<file path="src/rtl/wam_pkg.sv">
// Shared types and widths for the whack-a-mole round controller.
//
// Contents:
//   game_state_t : round sequencing states (IDLE, READY, PLAYING, PAUSED, OVER)
//   TIME_W       : width of the seconds-remaining counter (up to 63 s)
//   READY_W      : width of the pre-round countdown counter (up to 3 s)
package wam_pkg;

    typedef enum logic [2:0] {
        IDLE    = 3'd0,
        READY   = 3'd1,
        PLAYING = 3'd2,
        PAUSED  = 3'd3,
        OVER    = 3'd4
    } game_state_t;

    localparam int TIME_W  = 6;
    localparam int READY_W = 2;

endpackage

</file>
<file path="src/rtl/wam_sec_prescaler.sv">
// Game-second prescaler: divides the system clock down to one terminal
// count per game second.
//
// Ports:
//   clk    in  system clock
//   reset  in  asynchronous, active-low reset
//   enable in  advance the counter this cycle
//   clear  in  force the counter to zero (wins over enable)
//   term   out high while the counter sits at TICK_DIV-1
module wam_sec_prescaler #(
    parameter int TICK_DIV = 50_000_000
) (
    input  logic clk,
    input  logic reset,
    input  logic enable,
    input  logic clear,
    output logic term
);

    localparam int CNT_W = (TICK_DIV > 1) ? $clog2(TICK_DIV) : 1;
    localparam logic [CNT_W-1:0] LAST = CNT_W'(TICK_DIV - 1);

    logic [CNT_W-1:0] cnt;

    assign term = (cnt == LAST);

    // Counter wraps to zero on its own terminal count so every game second
    // lasts exactly TICK_DIV enabled cycles; when disabled it simply holds,
    // which is what lets a paused round resume mid-second.
    always_ff @(posedge clk or negedge reset) begin
        if (!reset) begin
            cnt <= '0;
        end else if (clear) begin
            cnt <= '0;
        end else if (enable) begin
            cnt <= term ? '0 : cnt + CNT_W'(1);
        end
    end

endmodule

</file>
<file path="src/rtl/wam_round_ctrl.sv">
// Whack-a-mole round controller: sequences IDLE -> READY countdown ->
// PLAYING -> OVER, owns the game-second prescaler and the seconds-remaining
// counter, and drives the round status flags for the rest of the game.
//
// Build option: define WAM_PAUSE_EN to add the pause_btn port and the
// PLAYING <-> PAUSED toggle. Without it PAUSED is never entered.
//
// Ports:
//   clk          in   system clock
//   reset        in   asynchronous, active-low reset
//   start_btn    in   1-cycle start pulse (debounced, synchronised)
//   pause_btn    in   1-cycle pause toggle pulse (WAM_PAUSE_EN only)
//   state        out  current game_state_t
//   ready_count  out  READY seconds remaining
//   time_left    out  PLAYING seconds remaining
//   sec_tick     out  1-cycle pulse on each PLAYING second boundary
//   round_active out  high only in PLAYING
//   game_over    out  high only in OVER
module wam_round_ctrl
    import wam_pkg::*;
#(
    parameter int TICK_DIV   = 50_000_000,
    parameter int GAME_SECS  = 60,
    parameter int READY_SECS = 3
) (
    input  logic               clk,
    input  logic               reset,
    input  logic               start_btn,
`ifdef WAM_PAUSE_EN
    input  logic               pause_btn,
`endif
    output game_state_t        state,
    output logic [READY_W-1:0] ready_count,
    output logic [TIME_W-1:0]  time_left,
    output logic               sec_tick,
    output logic               round_active,
    output logic               game_over
);

    localparam logic [TIME_W-1:0]  GAME_INIT  = TIME_W'(GAME_SECS);
    localparam logic [READY_W-1:0] READY_INIT = READY_W'(READY_SECS);

    logic pause_req;

`ifdef WAM_PAUSE_EN
    assign pause_req = pause_btn;
`else
    assign pause_req = 1'b0;
`endif

    game_state_t        state_nxt;
    logic [READY_W-1:0] ready_nxt;
    logic [TIME_W-1:0]  time_nxt;
    logic               tick_nxt;
    logic               term;
    logic               presc_en;
    logic               presc_clr;
    logic               pause_toggle;

    // The prescaler only runs while a countdown is in progress. Any state
    // change restarts the second, except the PLAYING <-> PAUSED toggle,
    // which must keep the partial second so resuming loses no time.
    assign presc_en     = (state == READY) || (state == PLAYING);
    assign pause_toggle = ((state == PLAYING) && (state_nxt == PAUSED)) ||
                          ((state == PAUSED)  && (state_nxt == PLAYING));
    assign presc_clr    = (state_nxt != state) && !pause_toggle;

    wam_sec_prescaler #(
        .TICK_DIV (TICK_DIV)
    ) u_prescaler (
        .clk    (clk),
        .reset  (reset),
        .enable (presc_en),
        .clear  (presc_clr),
        .term   (term)
    );

    // Next-state and next-counter logic. A term in PLAYING always applies
    // its decrement and tick first; only then is a simultaneous pause
    // honoured, and the final second's term sends the round to OVER
    // regardless of any pause request.
    always_comb begin
        state_nxt = state;
        ready_nxt = ready_count;
        time_nxt  = time_left;
        tick_nxt  = 1'b0;

        case (state)
            IDLE, OVER: begin
                if (start_btn) begin
                    time_nxt = GAME_INIT;
                    if (READY_SECS == 0) begin
                        state_nxt = PLAYING;
                        ready_nxt = '0;
                    end else begin
                        state_nxt = READY;
                        ready_nxt = READY_INIT;
                    end
                end
            end
            READY: begin
                if (term) begin
                    ready_nxt = ready_count - READY_W'(1);
                    if (ready_count == READY_W'(1)) begin
                        state_nxt = PLAYING;
                        time_nxt  = GAME_INIT;
                    end
                end
            end
            PLAYING: begin
                if (term) begin
                    tick_nxt = 1'b1;
                    time_nxt = time_left - TIME_W'(1);
                    if (time_left == TIME_W'(1)) begin
                        state_nxt = OVER;
                    end else if (pause_req) begin
                        state_nxt = PAUSED;
                    end
                end else if (pause_req) begin
                    state_nxt = PAUSED;
                end
            end
            PAUSED: begin
                if (pause_req) begin
                    state_nxt = PLAYING;
                end
            end
            default: begin
                state_nxt = IDLE;
            end
        endcase
    end

    // All outputs are registered; the status flags are decoded from the
    // next state so they change on the same edge as the state itself.
    always_ff @(posedge clk or negedge reset) begin
        if (!reset) begin
            state        <= IDLE;
            ready_count  <= '0;
            time_left    <= GAME_INIT;
            sec_tick     <= 1'b0;
            round_active <= 1'b0;
            game_over    <= 1'b0;
        end else begin
            state        <= state_nxt;
            ready_count  <= ready_nxt;
            time_left    <= time_nxt;
            sec_tick     <= tick_nxt;
            round_active <= (state_nxt == PLAYING);
            game_over    <= (state_nxt == OVER);
        end
    end

endmodule

</file>
<file path="config.mk">
export PLATFORM = asap7
export DESIGN_NAME = wam_round_ctrl
export DESIGN_NICKNAME = d
export VERILOG_FILES = /design/src/rtl/wam_pkg.sv /design/src/rtl/wam_sec_prescaler.sv /design/src/rtl/wam_round_ctrl.sv
export SDC_FILE = /design/constraint.sdc
export NUM_CORES = 1
export LEC_CHECK = 0
export ABC_AREA = 1
export BUFFER_PORTS_ARGS = -buffer_cell BUFx2_ASAP7_75t_R
export CORE_MARGIN = 1.5
export CORE_UTILIZATION = 55
export CORNER = BC
export CTS_CLUSTER_DIAMETER = 5
export DETAILED_ROUTE_END_ITERATION = 7
export GPL_ROUTABILITY_DRIVEN = 0
export GPL_TIMING_DRIVEN = 0
export PLACE_DENSITY = 0.83
export RECOVER_POWER = 50
export SLEW_MARGIN = 10
export SYNTH_ARGS = -nofsm -noshare
export SYNTH_HDL_FRONTEND = slang
export SYNTH_SLANG_ARGS = --single-unit
</file>
<file path="constraint.sdc">
# times in ps, capacitances in fF
create_clock -name clk -period 200 [get_ports clk]
set_input_delay 10 -clock clk [delete_from_list [all_inputs] [get_ports clk]]
set_output_delay 10 -clock clk [all_outputs]
set_load 10 [all_outputs]
</file>
======== Word-level counts from Yosys, hierarchy flattened ========
Cells that the tools add are included.
storage, ports and cells
  register bits ........................... 40
  bits of input ports ..................... 3
  output and inout bits ................... 14
operators by class
  add/subtract/negate cells ............... 3
  equal/unequal tests ..................... 15
  multiplexer cells ....................... 19
  reductions and logical operators ........ 13
operator list
  cell                   count
  $mux 26                3
  $add 26x1->26 const B  1
  $eq 26x26->1 const B   1
  $mux 6                 4
  $pmux 6 s3             1
  $mux 3                 5
  $eq 3x2->1 const B     4
  $pmux 3 s4             1
  $eq 3x3->1 const B     2
  $eq 6x1->1 const B     1
  $ne 2x1->1 const B     3
  $sub 6x1->6 const B    1
  $reduce_and 5->1       1
  $mux 2                 2
  $pmux 2 s2             1
  $reduce_bool 2->1      2
  $eq 3x1->1 const B     1
  $logic_and 1x1->1      3
  $logic_not 3->1        1
  $ne 3x3->1             1
  $reduce_and 3->1       1
  $reduce_bool 3->1      1
  $eq 2x1->1 const B     1
  $logic_or 1x1->1       2
  other kinds (5)        6

======== Depth between registers and ports, before layout ========
Gate-level depths: netlist (run 1).
  word-level depth ........................ 10
  gate-level depth with buffers ........... 12

======== Modules after synthesis ========
Synthesis (run 1) repeated with hierarchy kept, for this count alone.
unflattened totals
  cell total of the unflattened synthesis .. 330
  area total of the unflattened synthesis .. 43.769 sq um
by module, submodules not included
  module             times used  cells an instance  area an instance (sq um)  sequential area each (sq um)
  wam_sec_prescaler  1           214                28.489                    9.856
  wam_round_ctrl     1           116                15.280                    4.928

======== Least setup slack after synthesis (run 1) ========
Ideal clock, no wire load.
  path kind ............................... register -> register
  start point ............................. register state[1]
  end point ............................... register u_prescaler.cnt[0]
  setup time .............................. 15.0 ps
  arrival time ............................ 222.5 ps
  slack ................................... -37.5 ps
  stages on the path, launching flop included .. 10
  cell sequence ........................... DFFASRHQNx1 > INVx1 > AND3x1 > NOR2x1 > NAND2x1 > AOI21x1 > AOI21x1 > NAND2x2 > BUFx6f > NOR2x1
between the ends
  word-level cells in the longest chain between the ends .. 9
  elaborated cells between the ends (all ways) .. 23
ends and longest elaborated chain
  what                                          line                                        source
  from (decl)                                   wam_round_ctrl.sv:32                        output game_state_t state,
  from (signal assigned)                        wam_round_ctrl.sv:145                       state <= state_nxt;
  $eq 3x3->1 (tied with other cells)            wam_round_ctrl.sv:88                        case (state)
  $reduce_or 2->1 (tied with other cells)       wam_round_ctrl.sv:88
  $pmux 3 s4                                    wam_round_ctrl.sv:88
  $eq 3x2->1, on equally long branches          wam_round_ctrl.sv:64, wam_round_ctrl.sv:65
  $logic_and 1x1->1, on equally long branches   wam_round_ctrl.sv:64, wam_round_ctrl.sv:65
  $logic_or 1x1->1                              wam_round_ctrl.sv:64                        assign pause_toggle = ((state == PLAYING) && (state_nxt == PAUSED)) ||
  $logic_not 1->1                               wam_round_ctrl.sv:66                        assign presc_clr = (state_nxt != state) && !pause_toggle;
  $logic_and 1x1->1                             wam_round_ctrl.sv:66
  $mux 26 or $reduce_bool 2->1 (tied branches)  n/a
  to (signal assigned)                          wam_sec_prescaler.sv:36                     cnt <= term ? '0 : cnt + CNT_W'(1);
  to (decl)                                     wam_sec_prescaler.sv:23                     logic [CNT_W-1:0] cnt;
Parallel ways exist; a longest one is shown, timed or not.
A chain may end at the register's enable or synchronous reset.

======== Final worst setup path (run 1) ========
  start point ............................. register u_prescaler.cnt[22]
  end point ............................... register u_prescaler.cnt[15]
between the ends
  word-level cells in the longest chain between the ends .. 9
  elaborated cells between the ends (all ways) .. 16
ends and longest elaborated chain
  what                                          line                                          source
  $eq 26x26->1 *                                wam_sec_prescaler.sv:25                       assign term = (cnt == LAST);
  $mux 3, on equally long branches              wam_round_ctrl.sv:111, wam_round_ctrl.sv:102
  $pmux 3 s4                                    wam_round_ctrl.sv:88
  $eq 3x2->1, on equally long branches          wam_round_ctrl.sv:64, wam_round_ctrl.sv:65
  $logic_and 1x1->1, on equally long branches   wam_round_ctrl.sv:64, wam_round_ctrl.sv:65
  $logic_or 1x1->1                              wam_round_ctrl.sv:64
  $logic_not 1->1                               wam_round_ctrl.sv:66
  $logic_and 1x1->1                             wam_round_ctrl.sv:66
  $mux 26 or $reduce_bool 2->1 (tied branches)  n/a
Every way passes the cells marked *; elsewhere a longest branch is shown, timed or not. The select of a mux whose other input is x is not followed.

==> impl_results.md, run 1 <==
* Status: finished, violations left
* Failing checks: setup timing
* Clock skew at between 4 and 5 ps
* Syn_area_per_cell at ~0.13 um2
* CTS max path bufs at 2
* Initial Util at a little under three fifths
* H-Tree Depth at 2
* Sinks on Clock Net at 39
* Crit-path max FO at 5
* Placed Area at 45.9 um2
* DRT antenna net count at 0
* Worst Path Required at 228 ps
* DP HPWL at 547 um
* M3 WL at 438 um
* Remaining Overflow, GRT at 0
* Min cycle time layout at between 200 and 250 ps
* Worst-Skew Late Latency at 41 ps
* Simple-gate share of the synthesized area at 38.2%
* WL M2 at between 200 and 300 um
* Layout Nets at approximately 440
* Total GRT Usage at approximately 7.4%
* Final Hold Viols at 0
* Cell Rows at 31
* Non-filler cells in the finished layout at about 500
* Drt pass-1 iters at 3
* Tightest Pin Transition at between 100 and 150 ps
* Ranking of synthesized cells by area: DFFASRHQNx1 (36%), NOR2x1 (12%), NAND2x1 (9.0%)
* Worst relative slew slack at approximately 58%
* Placed Cells at 433
* FF-to-FF path depth at 11
* Root buffer cell: BUFx2
* CTS tree: done
* Die Wd at 11.6 um
* Avg WL per Cell at 1.66 um
* CP Data Arrival Time at about 250 ps
* Routed wl M4 at approximately 86 um
* Max cap viols at 0
* Multi-input gate area at between 20 and 25 um2
* Critical R2R Launch: u_prescaler.cnt[22]
* Ys Warns at 1
* Maximum VDD drop at ~5 mV
* Worst Hold Class: in -> async
* Area Growth Syn to Fin at 28.5%
* Crit path largest cell delay at between 40 and 50 ps
* CTS clock-pin slew for the worst setup and hold paths at just over 30 ps
* Via density at 6.16
* Setup-failing EPs final at 32
* Die area at 135 um2
* Slowest stage cell, crit path: DFFASRHQNx1
* Pin count of the biggest net entering global routing at 40
* First-pass GRT wire length at roughly 1300 um
* Vias at approximately 3100
* CTS Buf Count at 5
* Highest metal used: M5
* Worst-path cell chain: NOR2x1 -> NAND2x1 -> NOR2x1 -> NAND2x2 -> INVx2 -> NAND2x2 -> OAI21x1 -> NAND3x2 -> NAND2x2 -> BUFx6f -> NOR2x2
* Synth top area share at between 30% and 40%
* Leak pwr at around 0.033 uW
* RSZ-0062 raised after global routing: true
* Largest family of logic cells by synthesized area: simple AND/OR/NAND/NOR gates
* Ratio of cells with drive above 1 in the final layout at approximately 38%
* Final worst setup slack at -25.0 ps
* Reg-to-reg endpoint: u_prescaler.cnt[15]
* Compound-Gate Fraction of Synth Area at roughly 12%
* Die H at roughly 12 um
* FF-to-FF setup slack at -25 ps
* Cell with the most instances on the worst path: NAND2x2
* Pins Over Slew Limit at 0
* Io pins at 17
* Power consumption at between 700 and 800 uW
* Kind of critical path: reg -> reg
* Syn Inst Count at approximately 320
* Max Clock Freq at around 4400 MHz
* Register area at between 10 and 15 um2
* Final Hold Slack at approximately 11 ps
* Largest area contributor in the netlist: DFFASRHQNx1
* Crit start category: register
* Synth cell types at 29
* 1st-iter DRT viols at between 60 and 70
* Drt total wl at slightly above 800 um
* Post-synthesis xor/xnor area fraction at about 5.9%
* Via count of the first global-routing pass at approximately 2800
* Worst Setup End Kind: register
* Post-synthesis adder-cell area fraction at 0%
* Fin crit share at 113%
* PwrDens at approximately 14000 nW/um2
* Fill count at about 310
* Ant. Diodes at 0
* Synthesized flop and latch total at 39
* Core Area at ~72 um2
* Port bufs at 16
* Synth Cell Area at between 40 and 50 um2
* Post-route DRC at 0
* Final instance area at around 53 um2
* Sequential area share after synthesis at a little over a third
==> final cells by class <==
class	instances	share of cell area (%)
Buffer	8	1.69
Inverter	49	4.42
Clock inverter	2	0.360
Tie cell	39	3.24
Timing Repair Buffer	71	11.8
Sequential cell	39	28.0
Multi-Input combinational cell	220	46.0
Tap cell	62	3.43
Clock buffer	6	1.02
==> flip-flops by register name, summed over array words and instances, names as in the netlist <==
name	cells
u_prescaler.cnt	26
time_left	6
ready_count	2
state	2
game_over	1
round_active	1
sec_tick	1
==> worst max-delay path by stage <==
stage,from,to,slack [ps]
after CTS,u_prescaler.cnt[20],u_prescaler.cnt[13],-26
after floorplan,game_over,time_left[2],-29
after global routing,u_prescaler.cnt[20],u_prescaler.cnt[15],-30
after global placement,u_prescaler.cnt[14],time_left[1],-37
final,u_prescaler.cnt[22],u_prescaler.cnt[15],-25
after detailed placement,u_prescaler.cnt[14],time_left[1],-39
==> synthesized netlist by cell type <==
master / instances
AND2x2: 8
AND3x1: 13
AND4x1: 6
AO21x1: 11
AOI21x1: 13
AOI22x1: 2
BUFx2: 4
BUFx3: 1
BUFx6f: 3
DFFASRHQNx1: 39
INVx1: 46
INVx2: 2
INVx3: 1
NAND2x1: 42
NAND2x2: 6
NAND3x1: 4
NAND3x2: 1
NOR2x1: 55
NOR2x2: 10
NOR3x1: 3
OA21x2: 7
OAI21x1: 14
OR2x2: 2
OR3x1: 1
OR3x2: 1
OR4x1: 6
TIEHIx1: 1
XNOR2x2: 1
XOR2x2: 14
==> layout by cell type, fill, tap and decap left out, types with 2 or more instances in the layout <==
cell	count
OR2x2	2
OR4x1	6
AOI22x1	2
NOR2x2	19
AND3x1	12
NOR2x1	46
XOR2x2	14
INVx2	9
TIEHIx1	39
NAND2x2	10
NAND3x2	2
OAI21x1	14
DFFASRHQNx1	39
NAND3x1	3
BUFx3	47
AO21x1	11
NOR3x1	3
AOI21x1	13
INVx1	38
AND2x2	7
INVx3	2
AND4x1	5
BUFx2	28
NAND2x1	38
OA21x2	7
BUFx6f	9
==> critical path, delay by kind of cell, from the launching register on <==
| kind | cells | cell delay (ps) |
|---|---|---|
| simple gates | 8 | 112 |
| flops | 1 | 49 |
| buf+inv | 2 | 30 |
| compound gates | 1 | 15 |
==> routing by layer <==
metal  global-route usage, %  vias up
M7                         0        -
M6                         0        0
M5                      1.70        0
M4                      1.53       22
M3                      16.2      194
M2                      16.0     1661
M1                         -     1179
==> per-stage QoR <==
stage	TNS, ps	setup WS (ps)	util [%]
global placement	-967	-37.1	63.9
global route	-874	-30.4	73.4
CTS	-667	-25.9	70.7
floorplan	-618	-28.8	-
detailed placement	-1037	-39.3	63.9
finish	-692	-25.0	73.4
==> report_power, final <==
part / leakage [uW] / switching, uW / total, uW / internal (uW)
logic: 0.0287 / 141 / 270 / 129
clock network: 0.000516 / 110 / 174 / 64.4
registers: 0.00420 / 28.4 / 275 / 247
==> cell families after synthesis <==
| kind of cell | count (synthesis) |
|---|---|
| buffers and inverters | 57 |
| AOI/OAI and AO/OA | 47 |
| xor gates and xnor gates | 15 |
| DFF | 39 |
| and+or+nand+nor | 158 |
| other | 1 |
==> repair_timing <==
item                                   in CTS  in global routing
hold buffers                                3                  1
setup endpoints to repair                  34                 34
gates resized for setup                    17                 11
endpoints found under the hold margin      36                  3
setup buffers                              35                 14
cloned                                      2                  0
pin swaps                                  19                 20
Note: power is estimated with default switching activity, not from simulation.
==> run 2: changes to the inputs <==
- CELL_PAD_IN_SITES_DETAIL_PLACEMENT: default -> 1
- CELL_PAD_IN_SITES_GLOBAL_PLACEMENT: default -> 1
- CORE_UTILIZATION: 55 -> 46
- CTS_BUF_LIST: default -> BUFx8_ASAP7_75t_R
- PLACE_DENSITY: 0.83 -> default
- PLACE_DENSITY_LB_ADDON: default -> 0.1
==> impl_results.md, run 2 (synthesized netlist as in run 1, its figures left out) <==
* Crit-path max FO at 7 (+2)
* Max Clock Freq at 4540 MHz (+2.3%)
* Worst Path Required at 223 ps (-5 ps)
* Ratio of cells with drive above 1 in the final layout at 38.8% (+1.0 points)
* Total GRT Usage at 7.23% (-0.13 points)
* Failing checks: setup timing
* Final Hold Viols at 0 (unchanged)
* Via count of the first global-routing pass at 2971 (+7.4%)
* Remaining Overflow, GRT at 0 (unchanged)
* Final worst setup slack at -20.1 ps (+4.96 ps)
* Layout Nets at 440 (+0.92%)
* Root buffer cell: BUFx8
* Sw power at 274 uW (-2.0%)
* CTS clock-pin slew for the worst setup and hold paths at 13 ps (-18 ps)
* Vias at 3017 (-1.3%)
* Internal at 544 uW (+24%)
* Crit start category: register
* Clock skew at 2.29 ps (-2.12 ps)
* CP Data Arrival Time at 243 ps (-10 ps)
* Final setup TNS at -580 ps (+113 ps)
* Die H at 12.4 um (+6.9%)
* Worst relative slew slack at 55.3% (-3.0 points)
* Max cap viols at 0 (unchanged)
* Core Area at 86.3 um2 (+20%)
* Comb power frac at 33.8% (-3.8 points)
* Clock power share at 31.9% (+7.7 points)
* Worst-Skew Late Latency at 37 ps (-5 ps)
* Pre-CTS setup slack at -44.2 ps (-4.92 ps)
* Area Growth Syn to Fin at 31.7%
* Ant. Diodes at 0 (unchanged)
* Initial Util at 47.6% (-9.5 points)
* Fin crit share at 110% (-2.5 points)
* First-pass GRT wire length at 1430 um (+11%)
* Worst Hold Class: in -> async
* Reg with most FFs: u_prescaler.cnt
* Drt pass-1 iters at 3 (unchanged)
* 1st-iter DRT viols at 43 (-37%)
* CTS Buf Count at 5 (unchanged)
* Pins Over Slew Limit at 0 (unchanged)
* Final Hold Slack at 6.48 ps (-4.20 ps)
* Non-filler cells in the finished layout at 506 (+2.0%)
* Io pins at 17 (unchanged)
* Avg WL per Cell at 1.78 um (+6.9%)
* Power consumption at 818 uW (+14%)
* Sequential share of power at 34.4% (-3.8 points)
* Drt total wl at 900 um (+9.1%)
* Sinks on Clock Net at 39 (unchanged)
* Leak pwr at 0.0346 uW (+3.5%)
* Post-route DRC at 0 (unchanged)
* Largest regs: u_prescaler.cnt x26, time_left x6
* Die area at 155 um2 (+14%)
* Commonest non-fill, non-tap cells in the layout: BUFx3 (51), NOR2x1 (48), DFFASRHQNx1 (39), TIEHIx1 (39), INVx1 (38)
* Min cycle time layout at 220 ps (-4.96 ps)
* Maximum VDD drop at 5.77 mV (+17%)
* DP HPWL at 611 um (+12%)
* Max reg flops at 26 (unchanged)
* PwrDens at 15100 nW/um2 (+11%)
* H-Tree Depth at 2 (unchanged)
* CTS max path bufs at 2 (unchanged)
* Via density at 5.96 (-3.2%)
* Pin count of the biggest net entering global routing at 40 (unchanged)
* Port bufs at 16 (unchanged)
* Setup-failing EPs final at 32 (unchanged)
* Most common cell after layout, fill and taps aside: BUFx3
* Status: finished, violations left
* Tightest Pin Transition at 143 ps (+9.55 ps)
* Sw Ratio at 33.5% (-5.4 points)
* RSZ-0062 raised after global routing: true
* Placed Cells at 439 (+1.4%)
* CTS tree: done
* Kind of critical path: reg -> reg
* Worst Setup End Kind: register
* Cell Rows at 34 (+9.7%)
* Die Wd at 12.4 um (+6.9%)
* DRT antenna net count at 0 (unchanged)
==> run 2: cell types whose count changed in the layout (fill, tap and decap cells not counted), sizes merged <==
cell  change
BUF       +5
INV       -1
==> run 2: critical path, cell delays in order, from the launching register on <==
cell and delay, ps:
DFFASRHQNx1 56, INVx3 11, OR3x2 31, NAND2x2 19, OA21x2 22, OAI21x1 19, NOR2x2 15, NAND2x2 8
BUFx3 15, AOI21x1 7
==> run 2: final timing paths <==
kind,depth (start not counted),slack (ps),start,endpoint
setup / recovery,9,-20,state[0],time_left[1]
hold / removal,2,6,reset,ready_count[1]
setup reg to reg,9,-20,state[0],time_left[1]
hold reg to reg,1,45,time_left[3],time_left[3]
max in group asynchronous,2,131,reset,time_left[5]
min in group clk,5,8,start_btn,game_over
==> run 2: cell type report <==
cell class / instances / area, um2
Fill cell: 661 / 32.2
Multi-Input combinational cell: 220 / 24.4
Sequential cell: 39 / 14.8
Timing Repair Buffer: 76 / 6.79
Inverter: 49 / 2.35
Tap cell: 68 / 1.98
Tie cell: 39 / 1.71
Clock buffer: 7 / 1.22
Buffer: 7 / 0.729
Clock inverter: 1 / 0.0437
==> run 2: power groups by stage <==
| stage | registers (uW) | logic [uW] | clock network (uW) |
|---|---|---|---|
| floorplan | 286 | 181 | 0 |
| global placement | 289 | 202 | 0 |
| detailed placement | 291 | 204 | 0 |
| CTS | 285 | 231 | 262 |
| global route | 282 | 287 | 271 |
| finish | 281 | 276 | 260 |
==> run 2: per-stage QoR <==
step           util (%)  instance area, um2
6_report           62.6                54.0
4_1_cts            60.3                52.1
5_1_grt            62.6                54.0
2_1_floorplan         -                42.9
3_3_place_gp       53.4                46.1
3_5_place_dp       53.4                46.1
==> run 2: layer usage <==
metal	share of wire [%]	GRT usage, %	wire length [um]	vias up
M1	-	-	-	1185
M2	40	16.6	363	1705
M3	53	15.5	477	105
M4	4.6	1.07	41	22
M5	1.9	1.67	17	0
M6	0	0	0	0
M7	0	0	0	-
==> run 2: repair_timing <==
| item | in CTS | in global routing |
|---|---|---|
| endpoints found under the setup margin | 34 | 34 |
| resized for setup | 20 | 8 |
| pin swaps | 27 | 17 |
| hold buffers | 2 | 0 |
| setup buffers | 39 | 17 |
| cloned | 2 | 0 |
| endpoints found under the hold margin | 3 | 0 |
==> run 3: changes to the inputs <==
- ABC_AREA: 1 -> default
==> impl_results.md, run 3 <==
* CTS clock-pin slew for the worst setup and hold paths at 12 ps (about the same)
* Core Area at 71.4 um2 (-17%)
* H-Tree Depth at 2 (unchanged)
* Top delay family on crit path: simple AND/OR/NAND/NOR gates
* Synth top area share at 44.0% (+7.9 points)
* Register area at 14.8 um2 (unchanged)
* Power consumption at 465 uW (-43%)
* Root buffer cell: BUFx8
* Top-count cell post-synth: DFFASRHQNx1
* PwrDens at 10500 nW/um2 (-31%)
* Synth Cell Area at 33.6 um2 (-18%)
* Crit-path max FO at 5 (-2)
* Avg WL per Cell at 1.86 um (+4.4%)
* Post-route DRC at 0 (unchanged)
* Die Wd at 11.6 um (-7.2%)
* Final worst setup slack at -29.8 ps (-9.72 ps)
* Synth cell count leaders: DFFASRHQNx1 (39), AND3x1 (28), INVx1 (25)
* Initial Util at 47.1% (-0.47 points)
* # hold bufs at CTS at 0 (-2)
* Pins Over Slew Limit at 0 (unchanged)
* Worst Setup End Kind: register
* Cell Rows at 31 (-8.8%)
* Multi-input gate area at 17.4 um2 (-29%)
* Failing checks: hold timing, setup timing
* DRT antenna net count at 0 (unchanged)
* Worst-Skew Late Latency at 36 ps (about the same)
* Setup-failing EPs final at 38 (+19%)
* Worst-path cell chain: BUFx6f -> XNOR2x1 -> OR5x1 -> OR4x1 -> OR4x1 -> XOR2x2 -> AND2x4
* First-pass GRT wire length at 1170 um (-18%)
* Sequential area share after synthesis at 44.0% (+7.9 points)
* Syn Inst Count at 236 (-26%)
* Maximum VDD drop at 3.55 mV (-38%)
* Ys Warns at 1 (unchanged)
* Fill count at 557 (-16%)
* Remaining Overflow, GRT at 0 (unchanged)
* CTS tree: done
* Layout Nets at 336 (-24%)
* Die area at 133 um2 (-14%)
* CP bufs+invs at 1 (-1)
* Worst relative slew slack at 55.8% (+0.53 points)
* Final Hold Slack at -4.53 ps (-11.0 ps)
* Commonest non-fill, non-tap cells in the layout: DFFASRHQNx1 (39), TIEHIx1 (39), BUFx3 (29)
* Largest area contributor in the netlist: DFFASRHQNx1
* Fin crit share at 115% (+4.9 points)
* Slowest stage cell, crit path: DFFASRHQNx1
* Post-synth top flop: DFFASRHQNx1
* Synthesized flop and latch total at 39 (unchanged)
* DP HPWL at 459 um (-25%)
* Area Growth Syn to Fin at 32.0%
* Largest regs: u_prescaler.cnt x26, time_left x6
* Die H at 11.6 um (-7.2%)
* Worst Hold Class: in -> async
* Crit start category: register
* 1st-iter DRT viols at 62 (+44%)
* Status: finished, violations left
* Port bufs at 16 (unchanged)
* CTS Buf Count at 5 (unchanged)
* Total GRT Usage at 6.70% (-0.52 points)
* Async SR Flop Fraction at 100% (unchanged)
* Max cap viols at 0 (unchanged)
* Ranking of synthesized cells by area: DFFASRHQNx1 (44%), AND3x1 (7.3%), OAI21x1 (4.9%)
* Cell with the most instances on the worst path: OR4x1
* Io pins at 17 (unchanged)
* Drt pass-1 iters at 3 (unchanged)
* Ratio of cells with drive above 1 in the final layout at 39.2% (+0.41 points)
* Tightest Pin Transition at 141 ps (-1.71 ps)
* Synth cell types at 32 (+10%)
* Pin count of the biggest net entering global routing at 40 (unchanged)
* Final Core Density at 62.2% (-0.46 points)
* Ant. Diodes at 0 (unchanged)
* Max Clock Freq at 4350 MHz (-4.2%)
* CTS max path bufs at 2 (unchanged)
* Vias at 2487 (-18%)
* Syn_area_per_cell at 0.143 um2 (+10%)
* RSZ-0062 raised after global routing: true
* Worst Path Required at 223 ps (about the same)
* Via density at 6.28 (+5.3%)
* Drt total wl at 735 um (-18%)
* Via count of the first global-routing pass at 2373 (-20%)
* Clock skew at 2.01 ps (-0.280 ps)
* Final Hold Viols at 7 (+7)
* Crit path largest cell delay at 42 ps (-14 ps)
* Kind of critical path: reg -> reg
* Reg with most FFs: u_prescaler.cnt
* Max reg flops at 26 (unchanged)
* CP Data Arrival Time at 253 ps (+10 ps)
* Min cycle time layout at 230 ps (+9.72 ps)
* Sinks on Clock Net at 39 (unchanged)
* Leak pwr at 0.0315 uW (-9.0%)
==> run 3: changes by cell type in the layout (fill, tap and decap cells not counted), moves of 12 or more <==
cell     delta
AND3x1     +13
NOR2x2     -16
BUFx3      -22
NAND2x2    -12
NOR2x1     -42
INVx1      -16
NAND2x1    -25
==> run 3: power breakdown <==
group,switching [uW],leakage (uW),internal [uW]
logic,13.2,0.0261,0.765
registers,0,0.00423,186
clock network,105,0.00113,161
==> run 3: logic make-up after synthesis <==
family          after synthesis  share of synthesized area [%]
buf+inv                      37                           6.85
flops                        39                           44.0
xor+xnor                     14                           6.76
simple gates                107                           29.9
other cells                   1                          0.130
compound gates               38                           12.4
==> run 3: layout make-up <==
class,instances,share of cell area [%]
sequential,39,33.3
multi-input combinational,160,39.1
timing repair buffer,53,11.2
inverter,28,3.25
clock buffer,7,2.76
tie,39,3.84
tap,62,4.07
buffer,7,2.23
clock inverter,1,0.197
==> run 3: path summary, 6_finish.rpt <==
kind / from / to / slack (ps) / cells after the start
hold / removal: reset / u_prescaler.cnt[20] / -5 / 1
setup reg to reg: state[1] / u_prescaler.cnt[23] / -30 / 7
setup / recovery: state[1] / u_prescaler.cnt[23] / -30 / 7
min in group clk: start_btn / ready_count[0] / 4 / 4
max in group asynchronous: reset / time_left[5] / 148 / 1
hold reg to reg: time_left[5] / time_left[5] / 43 / 1
==> run 3: layer usage <==
layer | vias up | track usage [%] | wire length [um]
M1 | 954 | - | -
M2 | 1419 | 14.8 | 286
M3 | 96 | 14.6 | 393
M4 | 18 | 1.65 | 42
M5 | 0 | 1.25 | 11
M6 | 0 | 0 | 0
M7 | - | 0 | 0
==> run 3: per-stage QoR <==
| step | cell area [um2] | worst slack (ps) | setup TNS, ps | hold WS, ps | cells |
|---|---|---|---|---|---|
| floorplan | 36.0 | -34.9 | -369 | -15.8 | 274 |
| global placement | 38.9 | -43.6 | -760 | 39.6 | 352 |
| detailed placement | 38.9 | -42.9 | -793 | 39.8 | 352 |
| CTS | 43.4 | -36.6 | -892 | 1.17 | 387 |
| global route | 44.4 | -34.9 | -990 | -2.68 | 396 |
| finish | 44.4 | -29.8 | -846 | -4.53 | 396 |
==> run 3: what timing repair did <==
item,4_1_cts,5_1_grt
cloned,3,0
endpoints found under the setup margin,39,38
pin swaps,21,31
setup buffers,24,13
gates resized for setup,16,8
